This design was run with modified .lib files in place of the original ASAP7 PDK's. Gate delays, capacitances and power were changed (see the excerpt below), so these are not the results of the original ASAP7. The PDK's .lef, .gds and wire RC files are unchanged.

$ cat src/rtl/mem_pkg.sv
// mem_pkg: shared MemOp codes, FSM states and counter sizing for the memory stage.
package mem_pkg;
  localparam logic [2:0] MEMOP_W  = 3'd0;
  localparam logic [2:0] MEMOP_H  = 3'd1;
  localparam logic [2:0] MEMOP_HU = 3'd2;
  localparam logic [2:0] MEMOP_B  = 3'd3;
  localparam logic [2:0] MEMOP_BU = 3'd4;
  typedef enum logic [1:0] {ST_IDLE, ST_WAIT, ST_DONE} state_t;
  function automatic int cnt_width(input int timeout);
    return (timeout < 2) ? 1 : $clog2(timeout + 1);
  endfunction
endpackage

$ cat src/rtl/mem_lane_align.sv
// mem_lane_align: store lane replication/byte enables, load lane extraction and alignment check.
module mem_lane_align
  import mem_pkg::*;
(
  input  logic [2:0]  op,
  input  logic [1:0]  off,
  input  logic        store,
  input  logic [31:0] wd,
  input  logic [2:0]  ld_op,
  input  logic [1:0]  ld_off,
  input  logic [31:0] rdata,
  output logic [3:0]  be,
  output logic [31:0] wdata,
  output logic [31:0] ldata,
  output logic        bad
);
  logic is_b, is_h;
  logic [31:0] sh;
  logic [7:0] b;
  logic [15:0] h;
  always_comb begin
    is_b = op == MEMOP_B || op == MEMOP_BU;
    is_h = op == MEMOP_H || op == MEMOP_HU;
    bad = op > MEMOP_BU || (op == MEMOP_W && off != 2'b00) || (is_h && off[0]);
    be = (!store || op == MEMOP_W) ? 4'hf : is_h ? (off[1] ? 4'hc : 4'h3) : 4'b0001 << off;
    wdata = is_b ? {4{wd[7:0]}} : is_h ? {2{wd[15:0]}} : wd;
    sh = rdata >> {ld_off, 3'b000};
    b = sh[7:0];
    h = ld_off[1] ? rdata[31:16] : rdata[15:0];
    ldata = ld_op == MEMOP_B  ? {{24{b[7]}}, b} :
            ld_op == MEMOP_BU ? {24'b0, b} :
            ld_op == MEMOP_H  ? {{16{h[15]}}, h} :
            ld_op == MEMOP_HU ? {16'b0, h} : rdata;
  end
endmodule

$ cat src/rtl/mem_access_unit.sv
// mem_access_unit: MEM-stage req/ack controller with pipeline stall, lane steering and load extension.
module mem_access_unit
  import mem_pkg::*;
#(
  parameter int TIMEOUT = 255
) (
  input  logic        clk,
  input  logic        rst,
  input  logic        MemRead_M,
  input  logic        MemWrite_M,
  input  logic [2:0]  MemOp_M,
  input  logic [31:0] result_M,
  input  logic [31:0] wd_M,
  output logic [31:0] dout,
  output logic        stall_M,
  output logic        addr_err_M,
  output logic        bus_err_M,
  output logic        mem_req,
  output logic        mem_we,
  output logic [3:0]  mem_be,
  output logic [31:0] mem_addr,
  output logic [31:0] mem_wdata,
  input  logic [31:0] mem_rdata,
  input  logic        mem_ack
);
  localparam int CW = cnt_width(TIMEOUT);
  state_t state, nxt;
  logic [CW-1:0] cnt;
  logic [2:0] op_q;
  logic [1:0] off_q;
  logic [3:0] be;
  logic [31:0] wdata, ldata;
  logic bad, access, timeout;
  mem_lane_align u_align (
    .op(MemOp_M), .off(result_M[1:0]), .store(MemWrite_M), .wd(wd_M),
    .ld_op(op_q), .ld_off(off_q), .rdata(mem_rdata),
    .be(be), .wdata(wdata), .ldata(ldata), .bad(bad)
  );
  always_comb begin
    addr_err_M = (MemRead_M && MemWrite_M) || ((MemRead_M || MemWrite_M) && bad);
    access = (MemRead_M || MemWrite_M) && !addr_err_M;
    // cnt counts completed ack-less WAIT cycles, so this fires on the TIMEOUT-th one
    timeout = state == ST_WAIT && !mem_ack && cnt == CW'(TIMEOUT - 1);
    stall_M = (state == ST_IDLE && access) || state == ST_WAIT;
    nxt = state == ST_IDLE ? (access ? ST_WAIT : ST_IDLE) :
          state == ST_WAIT ? ((mem_ack || timeout) ? ST_DONE : ST_WAIT) : ST_IDLE;
  end
  always_ff @(posedge clk) begin
    if (rst) begin
      state <= ST_IDLE;
      cnt <= '0;
      op_q <= '0;
      off_q <= '0;
      dout <= '0;
      bus_err_M <= 1'b0;
      mem_req <= 1'b0;
      mem_we <= 1'b0;
      mem_be <= '0;
      mem_addr <= '0;
      mem_wdata <= '0;
    end else begin
      state <= nxt;
      bus_err_M <= timeout;
      if (state == ST_IDLE && access) begin
        mem_req <= 1'b1;
        mem_we <= MemWrite_M;
        mem_be <= be;
        mem_addr <= {result_M[31:2], 2'b00};
        mem_wdata <= wdata;
        op_q <= MemOp_M;
        off_q <= result_M[1:0];
        cnt <= '0;
      end
      if (state == ST_WAIT) begin
        if (mem_ack || timeout) begin
          mem_req <= 1'b0;
          if (!mem_we) dout <= mem_ack ? ldata : 32'd0;
        end else cnt <= cnt + 1'b1;
      end
    end
  end
endmodule

$ cat config.mk
export PLATFORM = asap7
export DESIGN_NAME = mem_access_unit
export DESIGN_NICKNAME = d
export VERILOG_FILES = /design/src/rtl/mem_pkg.sv /design/src/rtl/mem_lane_align.sv /design/src/rtl/mem_access_unit.sv
export SDC_FILE = /design/constraint.sdc
export NUM_CORES = 1
export LEC_CHECK = 0
export ABC_AREA = 1
export BUFFER_PORTS_ARGS = -buffer_cell BUFx2_ASAP7_75t_R
export CORE_UTILIZATION = 55
export CORNER = TC
export CTS_BUF_LIST = BUFx8_ASAP7_75t_R BUFx16f_ASAP7_75t_R
export CTS_CLUSTER_SIZE = 25
export DETAILED_ROUTE_END_ITERATION = 7
export PLACE_DENSITY = 0.91
export SLEW_MARGIN = 25
export SYNTH_ARGS = -nofsm -noshare
export SYNTH_HDL_FRONTEND = slang
export SYNTH_SLANG_ARGS = --single-unit
export TC_NLDM_LIB_FILES = /design/modified/asap7sc7p5t_AO_RVT_TT_nldm_211120.lib /design/modified/asap7sc7p5t_INVBUF_RVT_TT_nldm_220122.lib /design/modified/asap7sc7p5t_OA_RVT_TT_nldm_211120.lib /design/modified/asap7sc7p5t_SIMPLE_RVT_TT_nldm_211120.lib /design/modified/asap7sc7p5t_SEQ_RVT_TT_nldm_220123.lib
export TNS_END_PERCENT = 5
$ cat constraint.sdc
# times in ps, capacitances in fF
create_clock -name clk -period 260 [get_ports clk]
set_input_delay 26 -clock clk [delete_from_list [all_inputs] [get_ports clk]]
set_output_delay 26 -clock clk [all_outputs]
set_load 0.5 [all_outputs]
$ cat asap7_excerpts/config.mk
# Some lines of asap7/config.mk
# A value set with ?= is a default, which the design's own settings replace.
export DONT_USE_CELLS          = *x1p*_ASAP7* *xp*_ASAP7*
export DONT_USE_CELLS          += SDF* ICG*
export PLACE_DENSITY ?= 0.60
export MIN_ROUTING_LAYER       ?= M2
export MIN_CLK_ROUTING_LAYER   ?= M4
export MAX_ROUTING_LAYER       ?= M7
$ cat asap7_excerpts/tech.lef
# Some lines of asap7/lef/asap7_tech_1x_201209.lef
LAYER M2
  TYPE ROUTING ;
  DIRECTION HORIZONTAL ;
  WIDTH 0.018 ;
  PITCH 0.045 0.036 ;
END M2
LAYER M3
  TYPE ROUTING ;
  DIRECTION VERTICAL ;
  PITCH 0.036 ;
  WIDTH 0.018 ;
END M3
LAYER M4
  TYPE ROUTING ;
  DIRECTION HORIZONTAL ;
  PITCH 0.048 ;
  WIDTH 0.024 ;
END M4
LAYER M5
  TYPE ROUTING ;
  DIRECTION VERTICAL ;
  PITCH 0.048 ;
  WIDTH 0.024 ;
END M5
LAYER M6
  TYPE ROUTING ;
  DIRECTION HORIZONTAL ;
  PITCH 0.064 ;
  WIDTH 0.032 ;
END M6
LAYER M7
  TYPE ROUTING ;
  DIRECTION VERTICAL ;
  PITCH 0.064 ;
  WIDTH 0.032 ;
  TYPE ROUTING ;
  DIRECTION VERTICAL ;
END M7
# Some lines of asap7/lef/asap7sc7p5t_28_R_1x_220121a.lef
SITE asap7sc7p5t
  CLASS CORE ;
  SIZE 0.054 BY 0.270 ;
END asap7sc7p5t
$ cat asap7_excerpts/setRC.tcl
# Some lines of asap7/setRC.tcl
# kohm/um and fF/um, for estimates until the routed wires are extracted.
set_layer_rc -layer M2 -resistance 4.62311E-02 -capacitance 1.84542E-01
set_layer_rc -layer M3 -resistance 3.63251E-02 -capacitance 1.53955E-01
set_layer_rc -layer M4 -resistance 2.03083E-02 -capacitance 1.89434E-01
set_layer_rc -layer M5 -resistance 1.93005E-02 -capacitance 1.71593E-01
set_layer_rc -layer M6 -resistance 1.18619E-02 -capacitance 1.76146E-01
set_layer_rc -layer M7 -resistance 1.25311E-02 -capacitance 1.47030E-01
set_wire_rc -signal -resistance 3.23151E-02 -capacitance 1.73323E-01
set_wire_rc -clock -resistance 5.13971E-02 -capacitance 1.44549E-01
$ cat asap7_excerpts/modified/cells.lib
/* modified .lib: these are not the original PDK's values */
/* Excerpt of the modified library that the flow read. It holds, for a selection of cell families,
   the type with the most total area after synthesis of run 1. Some cells of the worst setup path
   after synthesis of run 1 are included. Delay tables are given for some arcs of that path, cut to
   the rows and columns near its slews and loads. Of an arc's conditions, only those that set its
   delay on the path are kept. Further tables are examples, with their first few index points only.
   All files have the units and conditions of the first. Other cells, attributes and tables are
   omitted. */
/* /design/modified/asap7sc7p5t_AO_RVT_TT_nldm_211120.lib (modified) */
library (asap7sc7p5t_AO_RVT_TT_nldm_211120) {
  delay_model : table_lookup;
  capacitive_load_unit (1,ff);
  leakage_power_unit : "1pW";
  time_unit : "1ps";
  voltage_unit : "1V";
  nom_voltage : 0.7;
  lu_table_template (delay_template_7x7_x1) {
    variable_1 : input_net_transition;
    variable_2 : total_output_net_capacitance;
  }
  power_lut_template (power_template_7x7_x1) {
    variable_1 : input_transition_time;
    variable_2 : total_output_net_capacitance;
  }
  cell (AO21x1_ASAP7_75t_R) {
    area : 0.08748;
    pin (Y) {
      direction : output;
      function : "(A1 * A2) + (B)";
      timing () {
        related_pin : "B";
        timing_sense : positive_unate;
        timing_type : combinational;
        when : "(!A1 * A2)";
        cell_fall (delay_template_7x7_x1) {
          index_1 ("5, 10, 20");
          index_2 ("1.44, 2.88, 5.76");
          values ( \
            "20.5206, 25.05, 33.3679", \
            "21.5945, 26.1211, 34.4439", \
            "23.7778, 28.3119, 36.6409" \
          );
        }
      }
    }
    pin (A1) {
      direction : input;
      capacitance : 0.478181;
    }
    pin (A2) {
      direction : input;
      capacitance : 0.490217;
    }
    pin (B) {
      direction : input;
      capacitance : 0.490834;
    }
  }
  cell (AOI21x1_ASAP7_75t_R) {
    area : 0.11664;
    leakage_power () {
      value : 107.915;
    }
    pin (Y) {
      direction : output;
      function : "(!A1 * !B) + (!A2 * !B)";
      timing () {
        related_pin : "A2";
        timing_sense : negative_unate;
        timing_type : combinational;
        cell_rise (delay_template_7x7_x1) {
          index_1 ("5, 10, 20, 40");
          index_2 ("0.36, 0.72, 1.44, 2.88, 5.76, 11.52");
          values ( \
            "7.58199, 8.81792, 11.2509, 16.0683, 25.6676, 44.8198", \
            "8.7763, 9.99724, 12.4603, 17.2832, 26.9, 46.0591", \
            "10.7234, 12.14, 14.7659, 19.6228, 29.2354, 48.3919", \
            "13.4799, 15.2017, 18.3662, 23.9414, 33.8159, 52.9861" \
          );
        }
      }
      internal_power () {
        related_pin : "B";
        when : "(!A1 * !A2)";
        rise_power (power_template_7x7_x1) {
          index_1 ("5, 10");
          index_2 ("0.36, 0.72");
          values ( \
            "0.134438, 0.13653", \
            "0.131393, 0.133995" \
          );
        }
      }
    }
    pin (A1) {
      direction : input;
      capacitance : 0.956767;
    }
    pin (A2) {
      direction : input;
      capacitance : 0.828429;
    }
    pin (B) {
      direction : input;
      capacitance : 0.975558;
    }
  }
}
/* /design/modified/asap7sc7p5t_INVBUF_RVT_TT_nldm_220122.lib (modified) */
library (asap7sc7p5t_INVBUF_RVT_TT_nldm_211120) {
  lu_table_template (delay_template_7x7_x1) {
    variable_1 : input_net_transition;
    variable_2 : total_output_net_capacitance;
  }
  cell (BUFx2_ASAP7_75t_R) {
    area : 0.0729;
    leakage_power () {
      value : 139.155;
    }
    pin (Y) {
      direction : output;
      function : "A";
    }
    pin (A) {
      direction : input;
      capacitance : 0.550307;
    }
  }
  cell (BUFx4f_ASAP7_75t_R) {
    area : 0.11664;
    pin (Y) {
      direction : output;
      function : "A";
      timing () {
        related_pin : "A";
        timing_sense : positive_unate;
        timing_type : combinational;
        cell_rise (delay_template_7x7_x1) {
          index_1 ("40, 80, 160");
          index_2 ("5.76, 11.52");
          values ( \
            "23.0563, 27.7448", \
            "28.5124, 33.2029", \
            "35.8522, 40.6433" \
          );
        }
      }
    }
    pin (A) {
      direction : input;
      capacitance : 1.03432;
    }
  }
  cell (INVx1_ASAP7_75t_R) {
    area : 0.04374;
    leakage_power () {
      value : 31.7185;
    }
    pin (Y) {
      direction : output;
      function : "!A";
    }
    pin (A) {
      direction : input;
      capacitance : 0.533138;
    }
  }
  cell (INVx2_ASAP7_75t_R) {
    area : 0.05832;
    pin (Y) {
      direction : output;
      function : "!A";
      timing () {
        related_pin : "A";
        timing_sense : negative_unate;
        timing_type : combinational;
        cell_rise (delay_template_7x7_x1) {
          index_1 ("20, 40, 80, 160");
          index_2 ("2.88, 5.76, 11.52");
          values ( \
            "17.9312, 25.1444, 38.8566", \
            "24.301, 33.6516, 47.9162", \
            "32.9635, 46.1014, 65.1815", \
            "44.7523, 63.2382, 89.6391" \
          );
        }
      }
    }
    pin (A) {
      direction : input;
      capacitance : 1.02582;
    }
  }
}
/* /design/modified/asap7sc7p5t_OA_RVT_TT_nldm_211120.lib (modified) */
library (asap7sc7p5t_OA_RVT_TT_nldm_211120) {
  lu_table_template (delay_template_7x7_x1) {
    variable_1 : input_net_transition;
    variable_2 : total_output_net_capacitance;
  }
  power_lut_template (power_template_7x7_x1) {
    variable_1 : input_transition_time;
    variable_2 : total_output_net_capacitance;
  }
  cell (OAI21x1_ASAP7_75t_R) {
    area : 0.11664;
    leakage_power () {
      value : 85.4519;
    }
    pin (Y) {
      direction : output;
      function : "(!A1 * !A2) + (!B)";
      timing () {
        related_pin : "A1";
        timing_sense : negative_unate;
        timing_type : combinational;
        cell_fall (delay_template_7x7_x1) {
          index_1 ("10, 20, 40");
          index_2 ("0.72, 1.44");
          values ( \
            "6.93789, 8.65018", \
            "8.26435, 10.2679", \
            "10.2538, 12.7049" \
          );
        }
      }
      timing () {
        related_pin : "A2";
        timing_sense : negative_unate;
        timing_type : combinational;
        cell_fall (delay_template_7x7_x1) {
          index_1 ("20, 40, 80");
          index_2 ("0.72, 1.44");
          values ( \
            "8.78409, 10.6635", \
            "11.1091, 13.3794", \
            "14.1432, 17.1815" \
          );
        }
      }
      internal_power () {
        related_pin : "B";
        when : "(!A1 * A2)";
        rise_power (power_template_7x7_x1) {
          index_1 ("5, 10, 20");
          index_2 ("0.72, 1.44");
          values ( \
            "0.176808, 0.178707", \
            "0.171658, 0.175098", \
            "0.16942, 0.170425" \
          );
        }
      }
    }
    pin (A1) {
      direction : input;
      capacitance : 1.05678;
    }
    pin (A2) {
      direction : input;
      capacitance : 0.904872;
    }
    pin (B) {
      direction : input;
      capacitance : 1.18816;
    }
  }
}
/* /design/modified/asap7sc7p5t_SIMPLE_RVT_TT_nldm_211120.lib (modified) */
library (asap7sc7p5t_SIMPLE_RVT_TT_nldm_211120) {
  lu_table_template (delay_template_7x7_x1) {
    variable_1 : input_net_transition;
    variable_2 : total_output_net_capacitance;
  }
  cell (AND3x1_ASAP7_75t_R) {
    area : 0.08748;
    leakage_power () {
      value : 107.813;
    }
    pin (Y) {
      direction : output;
      function : "(A * B * C)";
      timing () {
        related_pin : "A";
        timing_sense : positive_unate;
        timing_type : combinational;
        cell_rise (delay_template_7x7_x1) {
          index_1 ("5, 10");
          index_2 ("0.72, 1.44, 2.88");
          values ( \
            "27.8171, 32.6207, 40.8358", \
            "29.4627, 34.3264, 42.4472" \
          );
        }
      }
    }
    pin (A) {
      direction : input;
      capacitance : 0.477702;
    }
    pin (B) {
      direction : input;
      capacitance : 0.447942;
    }
    pin (C) {
      direction : input;
      capacitance : 0.447355;
    }
  }
  cell (NAND2x1_ASAP7_75t_R) {
    area : 0.08748;
    leakage_power () {
      value : 77.5502;
    }
    pin (Y) {
      direction : output;
      function : "(!A) + (!B)";
      timing () {
        related_pin : "A";
        timing_sense : negative_unate;
        timing_type : combinational;
        cell_rise (delay_template_7x7_x1) {
          index_1 ("5, 10, 20");
          index_2 ("0.72, 1.44, 2.88");
          values ( \
            "9.75447, 12.5408, 17.9754", \
            "11.3669, 14.2448, 19.6612", \
            "14.8057, 17.6292, 23.1128" \
          );
        }
      }
    }
    pin (A) {
      direction : input;
      capacitance : 0.831754;
    }
    pin (B) {
      direction : input;
      capacitance : 0.831878;
    }
  }
  cell (NOR2x1_ASAP7_75t_R) {
    area : 0.08748;
    leakage_power () {
      value : 89.4485;
    }
    pin (Y) {
      direction : output;
      function : "(!A * !B)";
      timing () {
        related_pin : "A";
        timing_sense : negative_unate;
        timing_type : combinational;
        cell_rise (delay_template_7x7_x1) {
          index_1 ("5, 10");
          index_2 ("0.72, 1.44, 2.88");
          values ( \
            "8.35653, 10.8827, 15.8593", \
            "9.71036, 12.2565, 17.2589" \
          );
        }
      }
    }
    pin (A) {
      direction : input;
      capacitance : 0.841142;
    }
    pin (B) {
      direction : input;
      capacitance : 0.854431;
    }
  }
  cell (OR4x1_ASAP7_75t_R) {
    area : 0.10206;
    leakage_power () {
      value : 71.9498;
    }
    pin (Y) {
      direction : output;
      function : "(A) + (B) + (C) + (D)";
      timing () {
        related_pin : "A";
        timing_sense : positive_unate;
        timing_type : combinational;
        cell_rise (delay_template_7x7_x1) {
          index_1 ("5, 10, 20");
          index_2 ("0.72, 1.44");
          values ( \
            "15.9259, 19.5434", \
            "17.9259, 21.5263", \
            "21.3654, 24.968" \
          );
        }
      }
    }
    pin (A) {
      direction : input;
      capacitance : 0.494825;
    }
    pin (B) {
      direction : input;
      capacitance : 0.45804;
    }
    pin (C) {
      direction : input;
      capacitance : 0.454655;
    }
    pin (D) {
      direction : input;
      capacitance : 0.470803;
    }
  }
  cell (TIELOx1_ASAP7_75t_R) {
    area : 0.04374;
    leakage_power () {
      value : 1.00991;
    }
    pin (L) {
      direction : output;
      function : "0";
    }
  }
  cell (XOR2x2_ASAP7_75t_R) {
    area : 0.16038;
    leakage_power () {
      value : 241.688;
    }
    pin (Y) {
      direction : output;
      function : "(A * !B) + (!A * B)";
      timing () {
        related_pin : "A";
        timing_sense : positive_unate;
        timing_type : combinational;
        when : "!B";
        cell_rise (delay_template_7x7_x1) {
          index_1 ("5, 10, 20");
          index_2 ("1.44, 2.88");
          values ( \
            "19.0378, 22.2665", \
            "20.0348, 23.2613", \
            "21.8833, 25.0948" \
          );
        }
      }
    }
    pin (A) {
      direction : input;
      capacitance : 0.828753;
    }
    pin (B) {
      direction : input;
      capacitance : 0.874828;
    }
  }
}
/* /design/modified/asap7sc7p5t_SEQ_RVT_TT_nldm_220123.lib (modified) */
library (asap7sc7p5t_SEQ_RVT_TT_nldm_220123) {
  lu_table_template (delay_template_7x7) {
    variable_1 : input_net_transition;
    variable_2 : total_output_net_capacitance;
  }
  power_lut_template (passive_power_template_7x1) {
    variable_1 : input_transition_time;
  }
  cell (DFFHQNx1_ASAP7_75t_R) {
    area : 0.2916;
    leakage_power () {
      value : 137.842;
    }
    pin (QN) {
      direction : output;
      function : "IQN";
      timing () {
        related_pin : "CLK";
        timing_sense : non_unate;
        timing_type : rising_edge;
        cell_fall (delay_template_7x7) {
          index_1 ("5, 10");
          index_2 ("2.88, 5.76, 11.52");
          values ( \
            "61.3027, 74.226, 95.6829", \
            "63.1104, 76.0342, 97.4858" \
          );
        }
      }
    }
    pin (CLK) {
      direction : input;
      capacitance : 0.398778;
      internal_power () {
        when : "(!D * !QN)";
        fall_power (passive_power_template_7x1) {
          index_1 ("5, 10");
          values ( \
            "0.350041, 0.347947" \
          );
        }
      }
    }
    pin (D) {
      direction : input;
      capacitance : 0.46941;
    }
    ff (IQN,IQNN) {
      clocked_on : "CLK";
      next_state : "!D";
    }
  }
}
The following results are with the modified .lib, not the original.
* Word-level counts from Yosys, hierarchy flattened
Index checks and enable logic that the tools add are counted.
** Cells by class
- Bitwise logic cells :: 1
- Magnitude comparators :: 1
- Multiplexer cells :: 21
- Reduce and logical (&&, ||, !) cells :: 24
- Shift-type cells :: 2
- Eq/ne operators :: 10
- $add $sub $neg :: 1
** Operators with widths (count)
- 32-bit two-way mux :: 7
- 32-bit by 5-bit >> shifter with 8-bit output :: 1
- 8-bit two-way mux :: 3
- 16-bit two-way mux :: 1
- 3-bit by 2-bit == test with 1-bit output, second input constant :: 4
- 4-bit two-way mux :: 3
- 1-bit logical OR :: 9
- 8-bit by 1-bit adder with 8-bit output, second input constant :: 1
- 8-bit == test, second input constant :: 1
- 1-bit logical AND :: 8
- 3-bit by 1-bit == test with 1-bit output, second input constant :: 2
- 3-bit == test, second input constant :: 2
- 2-bit two-way mux :: 3
- 1-bit two-way mux :: 4
- 1-bit by 2-bit left shift with 4-bit output, first input constant :: 1
- 3-bit > comparator, second input constant :: 1
- 1-bit logical NOT :: 3
- 3-bit logical NOT :: 1
- 3-bit AND reduction :: 1
- 2-bit by 1-bit == test with 1-bit output, second input constant :: 1
- 2-bit logical NOT :: 1
- 2-bit nonzero test :: 1
- 1-bit inverter :: 1
** Word-level totals
- Logic and storage cells :: 71
- Output and inout port bits :: 105
- Flip-flop bits (word level) :: 116
- Input port bits :: 104

* Logic depth before layout (Yosys ltp)
Gate-level depths: netlist of run 1.
- Depth in word-level cells :: 12
- Mapped depth :: 9

* Cells and area by module
A second synthesis of run 1 with hierarchy kept.
** Second synthesis, totals
- Cell total of the unflattened synthesis :: 1013
- Area total of the unflattened synthesis :: 115.167 µm²
** By module, submodules not included
- mem_access_unit :: instances 1, area each 85.235 µm², cells each 717
- mem_lane_align :: instances 1, area each 29.933 µm², cells each 296

* Worst setup path before layout of run 1
Ideal clock, no wire load.
- Path type :: register to register
- Start :: register off_q[0]
- End :: register dout[10]
- Setup time :: 21.5 ps
- Stages on the path, launching flop included :: 8
- Slack :: 27.7 ps
- Arrival :: 210.8 ps
- Buffers on the path :: 1
- Cell sequence :: DFFHQNx1 > INVx2 > OAI21x1 > AO21x1 > AOI21x1 > BUFx4f > OAI21x1 > AOI21x1
** On the way
- Longest elaborated chain between the ends :: 3
** RTL lines
- start: declaration :: line mem_access_unit.sv:30 : logic [1:0] off_q;
- start signal: assignment :: line mem_access_unit.sv:71 : off_q <= result_M[1:0];
- 32-bit by 5-bit >> shifter with 8-bit output :: line mem_lane_align.sv:27 : sh = rdata >> {ld_off, 3'b000};
- 32-bit two-way mux :: line mem_lane_align.sv:30 : ldata = ld_op == MEMOP_B ? {{24{b[7]}}, b} :
- 32-bit two-way mux :: line mem_access_unit.sv:77 : if (!mem_we) dout <= mem_ack ? ldata : 32'd0;
- end signal: assignment :: line mem_access_unit.sv:77
- end: declaration :: line mem_access_unit.sv:14 : output logic [31:0] dout,
Every way passes these cells.
A chain may end at the register's enable or synchronous reset.

* Worst setup path in the final report of run 1
- Start :: register state[0]
- End :: output stall_M
** On the way
- Longest elaborated chain between the ends :: 3
- Elaborated cells on any way between the ends :: 4
- Classes of those cells :: eq/ne: 1; reduce/logical: 3
** RTL lines
- start: declaration :: line mem_access_unit.sv:27 : state_t state, nxt;
- start signal: assignment :: line mem_access_unit.sv:62 : state <= nxt;
- 2-bit logical NOT :: line mem_access_unit.sv:44 : stall_M = (state == ST_IDLE && access) || state == ST_WAIT;
- 1-bit logical AND :: line mem_access_unit.sv:44
- 1-bit logical OR * :: line mem_access_unit.sv:44
- end: declaration :: line mem_access_unit.sv:15 : output logic stall_M,
Every way passes the cells marked *; elsewhere a longest branch is shown, timed or not.

* The excerpt's cells in the synthesized netlist of run 1
** Instances and area
- DFFHQNx1 :: count 116, area of all instances 33.826 µm²
- OAI21x1 :: count 162, area of all instances 18.896 µm²
- AOI21x1 :: count 144, area of all instances 16.796 µm²
- INVx1 :: count 147, area of all instances 6.430 µm²
- NAND2x1 :: count 46, area of all instances 4.024 µm²
- NOR2x1 :: count 37, area of all instances 3.237 µm²
- AO21x1 :: count 33, area of all instances 2.887 µm²
- BUFx2 :: count 35, area of all instances 2.552 µm²
- BUFx4f :: count 9, area of all instances 1.050 µm²
- INVx2 :: count 7, area of all instances 0.408 µm²
- XOR2x2 :: count 2, area of all instances 0.321 µm²
- AND3x1 :: count 2, area of all instances 0.175 µm²
- OR4x1 :: count 1, area of all instances 0.102 µm²
- TIELOx1 :: count 1, area of all instances 0.044 µm²
- other types (15) :: count 114, area of all instances 13.224 µm²
- total :: count 856, area of all instances 103.970 µm²

* Slew, load and delay along the worst setup path after synthesis of run 1
Ideal clock, no wire load.
** Start of the path
- Path type :: register to register
- Clock arrival at the launching flip-flop :: 0.0 ps
** Arc by arc
- DFFHQNx1 :: arc CLK -> QN, edge in and out rise -> fall, input transition 0.0 ps, load capacitance 4.74 fF, cell delay 67.8 ps, arrival at the output 67.8 ps
- INVx2 :: arc A -> Y, edge in and out fall -> rise, input transition 48.5 ps, load capacitance 5.07 fF, cell delay 33.9 ps, arrival at the output 101.7 ps
- OAI21x1 :: arc A2 -> Y, edge in and out rise -> fall, input transition 40.0 ps, load capacitance 0.49 fF, cell delay 10.4 ps, arrival at the output 112.1 ps
- AO21x1 :: arc B -> Y, edge in and out fall -> fall, input transition 10.6 ps, load capacitance 1.66 fF, cell delay 22.4 ps, arrival at the output 134.5 ps
- AOI21x1 :: arc A2 -> Y, edge in and out fall -> rise, input transition 14.1 ps, load capacitance 6.30 fF, cell delay 29.6 ps, arrival at the output 164.1 ps
- BUFx4f :: arc A -> Y, edge in and out rise -> rise, input transition 52.0 ps, load capacitance 10.57 fF, cell delay 28.6 ps, arrival at the output 192.7 ps
- OAI21x1 :: arc A1 -> Y, edge in and out rise -> fall, input transition 21.5 ps, load capacitance 0.83 fF, cell delay 8.7 ps, arrival at the output 201.4 ps
- AOI21x1 :: arc A2 -> Y, edge in and out fall -> rise, input transition 10.9 ps, load capacitance 0.47 fF, cell delay 9.3 ps, arrival at the output 210.8 ps
** At the end point
- Arrival :: 210.8 ps
- Required time :: 238.5 ps
- Slack :: 27.7 ps

The following results are with the modified .lib, not the original.
==> run metrics, run 1 <==
Seq cells post-synth=between 100 and 150; Fmax=between 3 and 4 GHz; CTS HTree Levels=4; WL final=2.512 mm; Cell Pwr Density=between 10,000 and 15,000 mW/mm2; CP Max Fanout=23; synth top area cells=DFFHQNx1, OAI21x1, AOI21x1; Total GRT Usage=12.56%; Min-Delay Path Class=in2reg; share of layout cells above drive strength 1=39.90%; placed insts=1,122; Worst path top cell family by delay=flip-flops; outcome=finished clean; first-pass GRT wire length=4.023 mm; Filler cells=between 700 and 800; gr ovfl total=0; vias in the first global route=roughly 8,500; share of the synthesized area in the top cell type=32.53%; CP Cell Sequence=OA211x2 > NAND3x2 > BUFx16f > NAND2x1 > BUFx2; cell with the most instances after synthesis=OAI21x1; Crit-path slowest cell=DFFHQNx1; Clock Sinks=116; CTS root buffer=BUFx8; Pins Over Slew Limit=0; Place WS=between 20 and 25 ps; RSZ-0062 raised after global routing=no; Die X=roughly 16 um; pin count of the biggest net entering global routing=between 70 and 80; Power Total=around 1400 uW; M3 wire length=between 1 and 1.5 mm; die area=about 250 um2; Post-Synthesis Cells=approximately 860; YS warnings=1; IO Pins=~210; Max-slew headroom=~11%; Final period util=a little over nine tenths; worst setup margin=~8.3 ps; Syn Area/Cell=0.1215 um2; wire length per cell=just under 2 um; Reg clk slew, reported paths=9 ps; M2 WL=~790 um; TritonCTS clock tree=done; Max-cap violations=0; Startpoint Class=flip-flop; Clk Latency, worst-skew pair=59 ps; first drt pass iteration count=4; Vert. Die Dim=roughly 16 um; FP Rows=50; Starting Density=between 50% and 60%; Critical Path RT=234 ps; ant diodes=0; clock buffer depth=2; Final setup viols=0; total number of vias=8,689; Tmin final=251.7 ps; M4 wire length=about 340 um; post-DP HPWL=approximately 1.6 mm; area delta synth->final=29.73%; DRC Markers=0; Least-Margin Pin Slew=around 290 ps; crit path kind=reg2out; Max VDD drop=about 5700 uV; Worst EP arrival=approximately 230 ps; Post-Route Skew=between 5 and 6 ps; Std-Cell Core Area=roughly 190 um2; fin nets=1,266; Leak=roughly 0.097 uW; leading area contributor after synthesis=DFFHQNx1; Post-synth top cells=OAI21x1, INVx1, AOI21x1; final hold viol count=0; async set-or-reset flop fraction in the synthesized netlist=0%; final non-filler cell total=approximately 1,300; synth unique cells=29; Routed Antenna Nets=0; Crit. End Element=output port; GP Congestion=0.5661; register area share after synthesis=between 30% and 40%; Setup TNS=0 ps; cts bufs inserted=17; CP max stage delay=53 ps; CP bufs+invs=2; ys flop type=DFFHQNx1; 1st-iter DRT viols=239; synthesized cell area=roughly 100 um2; number of port buffers=206; vias per cell=between 6 and 7
-- sequential cells by signal, summed over array words and instances, names as in the netlist --
| signal | count |
|---|---|
| bus_err_M | 1 |
| cnt | 8 |
| dout | 32 |
| mem_addr | 30 |
| mem_be | 4 |
| mem_req | 1 |
| mem_wdata | 32 |
| mem_we | 1 |
| off_q | 2 |
| op_q | 3 |
| state | 2 |
-- final timing paths --
kind                 start            to  slack, ps  cells past startpoint
min reg2reg   mem_addr[17]  mem_addr[17]         51                      1
max reg2reg        op_q[0]      dout[29]         13                      8
min          mem_rdata[12]      dout[12]          2                      5
max               state[0]       stall_M          8                      5
-- cells by family (layout without fill, tap and decap cells) --
logic type / count (synthesis) / in the layout / synth area share [%]
AOI/OAI and AO/OA: 412 / 412 / 44.48
xor gates and xnor gates: 2 / 2 / 0.3085
buffers and inverters: 220 / 536 / 12.40
DFF: 116 / 116 / 32.53
other: 1 / 2 / 0.04207
and+or+nand+nor: 105 / 105 / 10.24
-- cell usage in the layout, fill, tap and decap left out, drive strengths merged --
cell type	synthesis	final
OA211	2	2
NOR3	5	5
AOI22	1	1
TIELO	1	2
OR4	1	1
NAND3	9	9
XOR2	2	2
DFFHQN	116	116
OAI21	162	162
OA21	67	67
AOI21	144	144
INV	157	167
NOR2	38	38
BUF	63	369
AND3	2	2
AO21	34	34
AOI211	2	2
NAND2	50	50
-- power by group --
group          leakage, uW  internal [uW]  switching, uW
clock               0.0107            419            253
sequential          0.0155            364           26.9
combinational       0.0707            126            225
total               0.0969            909            505
-- per-stage QoR --
stage	cell area [um2]	hold WS, ps	util [%]
floorplan	104.0	27.95	-
global placement	118.7	41.40	64.10
detailed placement	118.7	42.15	64.10
CTS	134.3	0.3736	72.50
global route	134.9	1.656	72.84
finish	134.9	1.881	72.84
-- timing repair --
action | in CTS | in global routing
setup buffers | 1 | 3
hold endpoints to repair | 76 | 1
hold buffers | 115 | 1
setup endpoints to repair | 1 | 1
gates cloned | 0 | 1
pin swaps | 0 | 2
gates resized for setup | 1 | 2
-- final cells by class --
| type | instances | area (um2) | area share, % |
|---|---|---|---|
| inverters | 157 | 7.130 | 5.286 |
| tie cells | 2 | 0.08748 | 0.06486 |
| repair buffers | 349 | 26.68 | 19.78 |
| flip-flops and latches | 116 | 33.83 | 25.08 |
| clock buffers | 20 | 6.269 | 4.648 |
| well taps | 100 | 2.916 | 2.162 |
| multi-input cells | 519 | 57.21 | 42.42 |
| clock inverters | 10 | 0.7582 | 0.5621 |
-- layer usage --
layer | share of wire, % | up-vias | global-route usage (%)
M3 | 51 | 632 | 25.96
M4 | 13 | 124 | 6.227
M2 | 31 | 4533 | 24.77
M1 | - | 3400 | -
M5 | 4.6 | 0 | 4.281
M6 | 0 | 0 | 0
M7 | 0 | - | 0
-- worst reg2reg max path: stages (launching register included) --
cell	delay, ps
DFFHQNx1	68
INVx4	23
NOR2x1	14
AOI22x1	23
INVx2	14
BUFx6f	24
AOI21x1	37
OAI21x1	10
AOI21x1	11
(Power assumes the default switching activity.)
==> inputs of run 2 (changes only) <==
Settings changed: CORE_UTILIZATION 55 to 25, PLACE_DENSITY 0.91 to 0.53.
The following results are with the modified .lib, not the original.
==> run metrics, run 2 (synthesis gave the netlist of run 1 again) <==
outcome=finished clean; WL final=approximately 2.7 mm; clock buffer depth=2; ant diodes=0; post-route cell area=roughly 140 um2; DRC Markers=0; Fmax=about 4.0 GHz; final hold viol count=0; crit path from=op_q[0]; Pins Over Slew Limit=0; post-DP HPWL=between 1.5 and 2 mm; Post-Route Skew=between 4 and 5 ps; CTS HTree Levels=4; 1st-iter DRT viols=just under 90; Std-Cell Core Area=~400 um2; number of port buffers=around 200; Int Pwr=875.2 uW; Power Total=1378 uW; CTS root buffer=BUFx8; first-pass GRT wire length=4.265 mm; Min-Delay Path Class=in2reg; most common cell after layout, fill and taps aside=BUFx2; Regs by FF count=dout (32), mem_wdata (32), mem_addr (30); worst setup margin=approximately 8 ps; RSZ-0062 raised after global routing=no; gr ovfl total=0; crit path kind=reg2reg; Sw Share=a little over a third; wire length per cell=about 2 um; fin nets=approximately 1,300; Max VDD drop=~6300 uV; die area=501.4 um2; TritonCTS clock tree=done; Max-cap violations=0; Leak=between 0.09 and 0.1 uW; Setup TNS=0 ps; Final period util=between 90% and 100%; Place WS=about 24 ps; Cell Pwr Density=approximately 9900 mW/mm2; GP Congestion=approximately 0.55; Final setup viols=0; Sw Pwr=about 500 uW; Reg clk slew, reported paths=roughly 8.4 ps; Die X=about 22 um; Total GRT Usage=~6.7%; Crit. End Element=flip-flop; Clk Latency, worst-skew pair=~59 ps; Clk network pwr share=45.6%; pin count of the biggest net entering global routing=80; Routed Antenna Nets=0; Clock Sinks=116; cts bufs inserted=17; FP Rows=75; total number of vias=~8,500; Starting Density=between 20 and 30%; Max-slew headroom=around 40%; area delta synth->final=33.40%; R2R Path End=dout[9]; cells on worst reg2reg path=8; vias in the first global route=8,276; Layout Utilization=between 30% and 40%; Startpoint Class=flip-flop; IO Pins=between 200 and 250; crit path to=dout[9]; sequential group share of total power=between 20 and 30%; Least-Margin Pin Slew=slightly below 200 ps; first drt pass iteration count=4; Tmin final=approximately 250 ps; vias per cell=slightly above 6; Crit Reg-Reg Startpoint=op_q[0]; CP Max Fanout=38; share of layout cells above drive strength 1=approximately 41%; Critical Path RT=299 ps; reg2reg setup slack=~8.1 ps; placed cell area=between 100 and 150 um2; Worst EP arrival=291 ps; most frequent cells in the layout=BUFx2, OAI21x1, INVx1; combinational cell fraction of total power=between 20% and 30%; Vert. Die Dim=approximately 22 um
[run 2: cell types whose count changed in the layout (fill, tap and decap cells not counted), moves of 2 or more]
cell	previous run	this run
BUFx2	322	354
BUFx16f	20	17
BUFx8	2	5
INVx1	146	148
INVx2	10	12
INVx3	5	3
[run 2: stage by stage]
stage / hold slack, ps / std cells
after floorplan: 27.95 / 857
after global placement: 41.69 / 1174
after detailed placement: 41.90 / 1174
final: 1.304 / 1358
after global routing: 2.370 / 1358
after CTS: 0.3664 / 1355
[run 2: final cells by class]
| class | instances | area (um2) |
|---|---|---|
| clock inverters | 12 | 0.7873 |
| multi-input cells | 519 | 57.21 |
| flip-flops and latches | 116 | 33.83 |
| well taps | 150 | 4.374 |
| repair buffers | 383 | 29.63 |
| tie cells | 2 | 0.08748 |
| clock buffers | 19 | 5.657 |
| inverters | 157 | 7.130 |
| fillers | 1970 | 273.6 |
[run 2: what timing repair did]
action | CTS | global route
hold buffers | 148 | 0
pin swaps | 0 | 2
cloned | 1 | 1
setup buffers | 1 | 2
endpoints found under the setup margin | 1 | 1
gates resized for setup | 2 | 0
endpoints found under the hold margin | 84 | 0
[run 2: power by group through the flow]
| stage | clock network, uW | logic [uW] | registers [uW] |
|---|---|---|---|
| 3_5_place_dp | 0 | 324 | 395 |
| 2_1_floorplan | 0 | 232 | 392 |
| 6_report | 629 | 361 | 389 |
| 3_3_place_gp | 0 | 324 | 395 |
| 4_1_cts | 641 | 363 | 389 |
| 5_1_grt | 659 | 388 | 391 |
[run 2: how the worst min path moves through the flow]
stage | from | end | slack (ps) | cells after the start
2_1_floorplan | result_M[17] | mem_addr[17] | 28 | 2
3_3_place_gp | result_M[25] | mem_addr[25] | 42 | 3
3_5_place_dp | result_M[30] | mem_addr[30] | 42 | 3
4_1_cts | result_M[8] | mem_addr[8] | 0.4 | 5
5_1_grt | result_M[0] | off_q[0] | 2 | 4
6_report | result_M[0] | off_q[0] | 1 | 4
[run 2: per-layer routing]
metal | GRT usage (%) | vias up | routed length (um)
M7 | 0 | - | 0
M6 | 0 | 0 | 0
M5 | 1.994 | 0 | 90
M4 | 3.142 | 104 | 270
M3 | 12.41 | 410 | 1235
M2 | 15.19 | 4471 | 1121
M1 | - | 3469 | -
[run 2: worst max-delay path, cell delays in order, from the launching register on]
cell and delay [ps]:
DFFHQNx1 68, INVx4 23, NOR2x1 15, AOI22x1 22, INVx2 14, BUFx6f 21
AOI21x1 23, OAI21x1 10, AOI21x1 12
==> inputs of run 3 (changes only) <==
==> constraint.sdc (replaced) <==
# times in ps, capacitances in fF
create_clock -name clk -period 260 [get_ports clk]
set_input_delay 39 -clock clk [delete_from_list [all_inputs] [get_ports clk]]
set_output_delay 39 -clock clk [all_outputs]
set_load 0.5 [all_outputs]
The following results are with the modified .lib, not the original.
==> run metrics, run 3 (synthesis gave the netlist of run 1 again) <==
outcome=finished clean; number of port buffers=about 210; Reg clk slew, reported paths=between 9 and 10 ps; Max-cap violations=0; most frequent cells in the layout=BUFx2, OAI21x1, INVx1; IO Pins=209; Least-Margin Pin Slew=between 150 and 200 ps; area delta synth->final=26.20%; first-pass GRT wire length=4.176 mm; ant diodes=0; Crit. End Element=output port; CTS HTree Levels=4; Routed Antenna Nets=0; clock buffer depth=2; first drt pass iteration count=2; FP Rows=75; Total GRT Usage=6.561%; Cell Pwr Density=10,440 mW/mm2; TritonCTS clock tree=done; Worst EP arrival=between 200 and 250 ps; multi-input logic area=~57 um2; Reg area=around 34 um2; CP Max Fanout=2; Pins Over Slew Limit=0; Clk Latency, worst-skew pair=60 ps; crit path kind=reg2out; total number of vias=slightly above 8,000; Layout Utilization=a little under a third; Startpoint Class=flip-flop; most common cell after layout, fill and taps aside=BUFx2; post-route cell area=131.2 um2; Filler cells=1,994; Critical Path RT=between 200 and 250 ps; Clock Sinks=approximately 120; Post-Route Skew=a little over 5 ps; Fmax=4.039 GHz; die area=~500 um2; Max-slew headroom=between 40% and 50%; post-DP HPWL=around 2.0 mm; vias per cell=6.435; Regs by FF count=dout (32), mem_wdata (32), mem_addr (30); wire length per cell=approximately 2.1 um; DRC Markers=0; gr ovfl total=0; Die X=22.39 um; Min-Delay Path Class=in2reg; cts bufs inserted=17; vias in the first global route=between 7,000 and 8,000; GP Congestion=around 0.55; Final setup viols=0; Leak=~0.092 uW; WL final=2.641 mm; Final period util=between 90% and 100%; CTS root buffer=BUFx8; RSZ-0062 raised after global routing=no; Std-Cell Core Area=a little over 400 um2; final hold viol count=0; placed cell area=121.2 um2; pin count of the biggest net entering global routing=76; fin nets=1,198; 1st-iter DRT viols=73; share of layout cells above drive strength 1=between 30% and 40%; Vert. Die Dim=approximately 22 um; Starting Density=25.22%; Tmin final=between 200 and 250 ps; Max VDD drop=approximately 5400 uV; Setup TNS=0 ps
## run 3: cell types whose count changed in the layout (fill, tap and decap cells not counted)
cell	previous run	this run
INVx1	148	146
BUFx2	354	250
INVx2	12	13
BUFx6f	9	11
INVx6	0	1
BUFx3	16	19
INVx3	3	5
BUFx8	5	1
## run 3: stage by stage
step,hold slack (ps),instances,worst slack (ps),power (uW)
2_1_floorplan,40.95,857,27.68,623.9
3_3_place_gp,50.38,1179,27.31,723.4
3_5_place_dp,50.59,1179,25.63,723.6
4_1_cts,0.04558,1257,5.854,1389
5_1_grt,1.304,1257,1.367,1430
6_report,2.347,1257,12.41,1370
## run 3: worst paths after layout
kind,to,startpoint,slack (ps),cells after the start
max,stall_M,state[0],12,5
max reg2reg,dout[8],op_q[2],15,8
min reg2reg,mem_addr[16],mem_addr[16],50,1
min,op_q[2],MemOp_M[2],2,3
## run 3: cell type report
| class | instances | area share (%) |
|---|---|---|
| Tap cell | 150 | 3.334 |
| Clock buffer | 18 | 4.289 |
| Timing Repair Buffer | 281 | 16.71 |
| Inverter | 157 | 5.445 |
| Tie cell | 2 | 0.06667 |
| Sequential cell | 116 | 25.78 |
| Multi-Input combinational cell | 519 | 43.60 |
| Clock inverter | 14 | 0.7668 |
## run 3: power by group
part	internal [uW]	switching, uW
Combinational	117	218
Clock	380	265
Sequential	364	25.0
## run 3: critical path, stage by stage (launching register included)
cell      delay, ps
DFFHQNx1         52
OA211x2          36
NAND3x2          22
BUFx6f           16
NAND2x1           6
BUFx2            15
## run 3: per-layer routing
layer	track usage, %	wire length, um	vias to the layer above
M6	0	0	0
M4	3.249	262	107
M1	-	-	3266
M3	11.66	1161	417
M5	2.082	93	0
M7	0	0	-
M2	15.36	1123	4299
## run 3: timing repair
action                                  in CTS  in global routing
hold endpoints to repair                    41                  0
setup buffers                                2                  0
hold buffers                                44                  0
endpoints found under the setup margin       1                  1
gates resized for setup                      0                  1
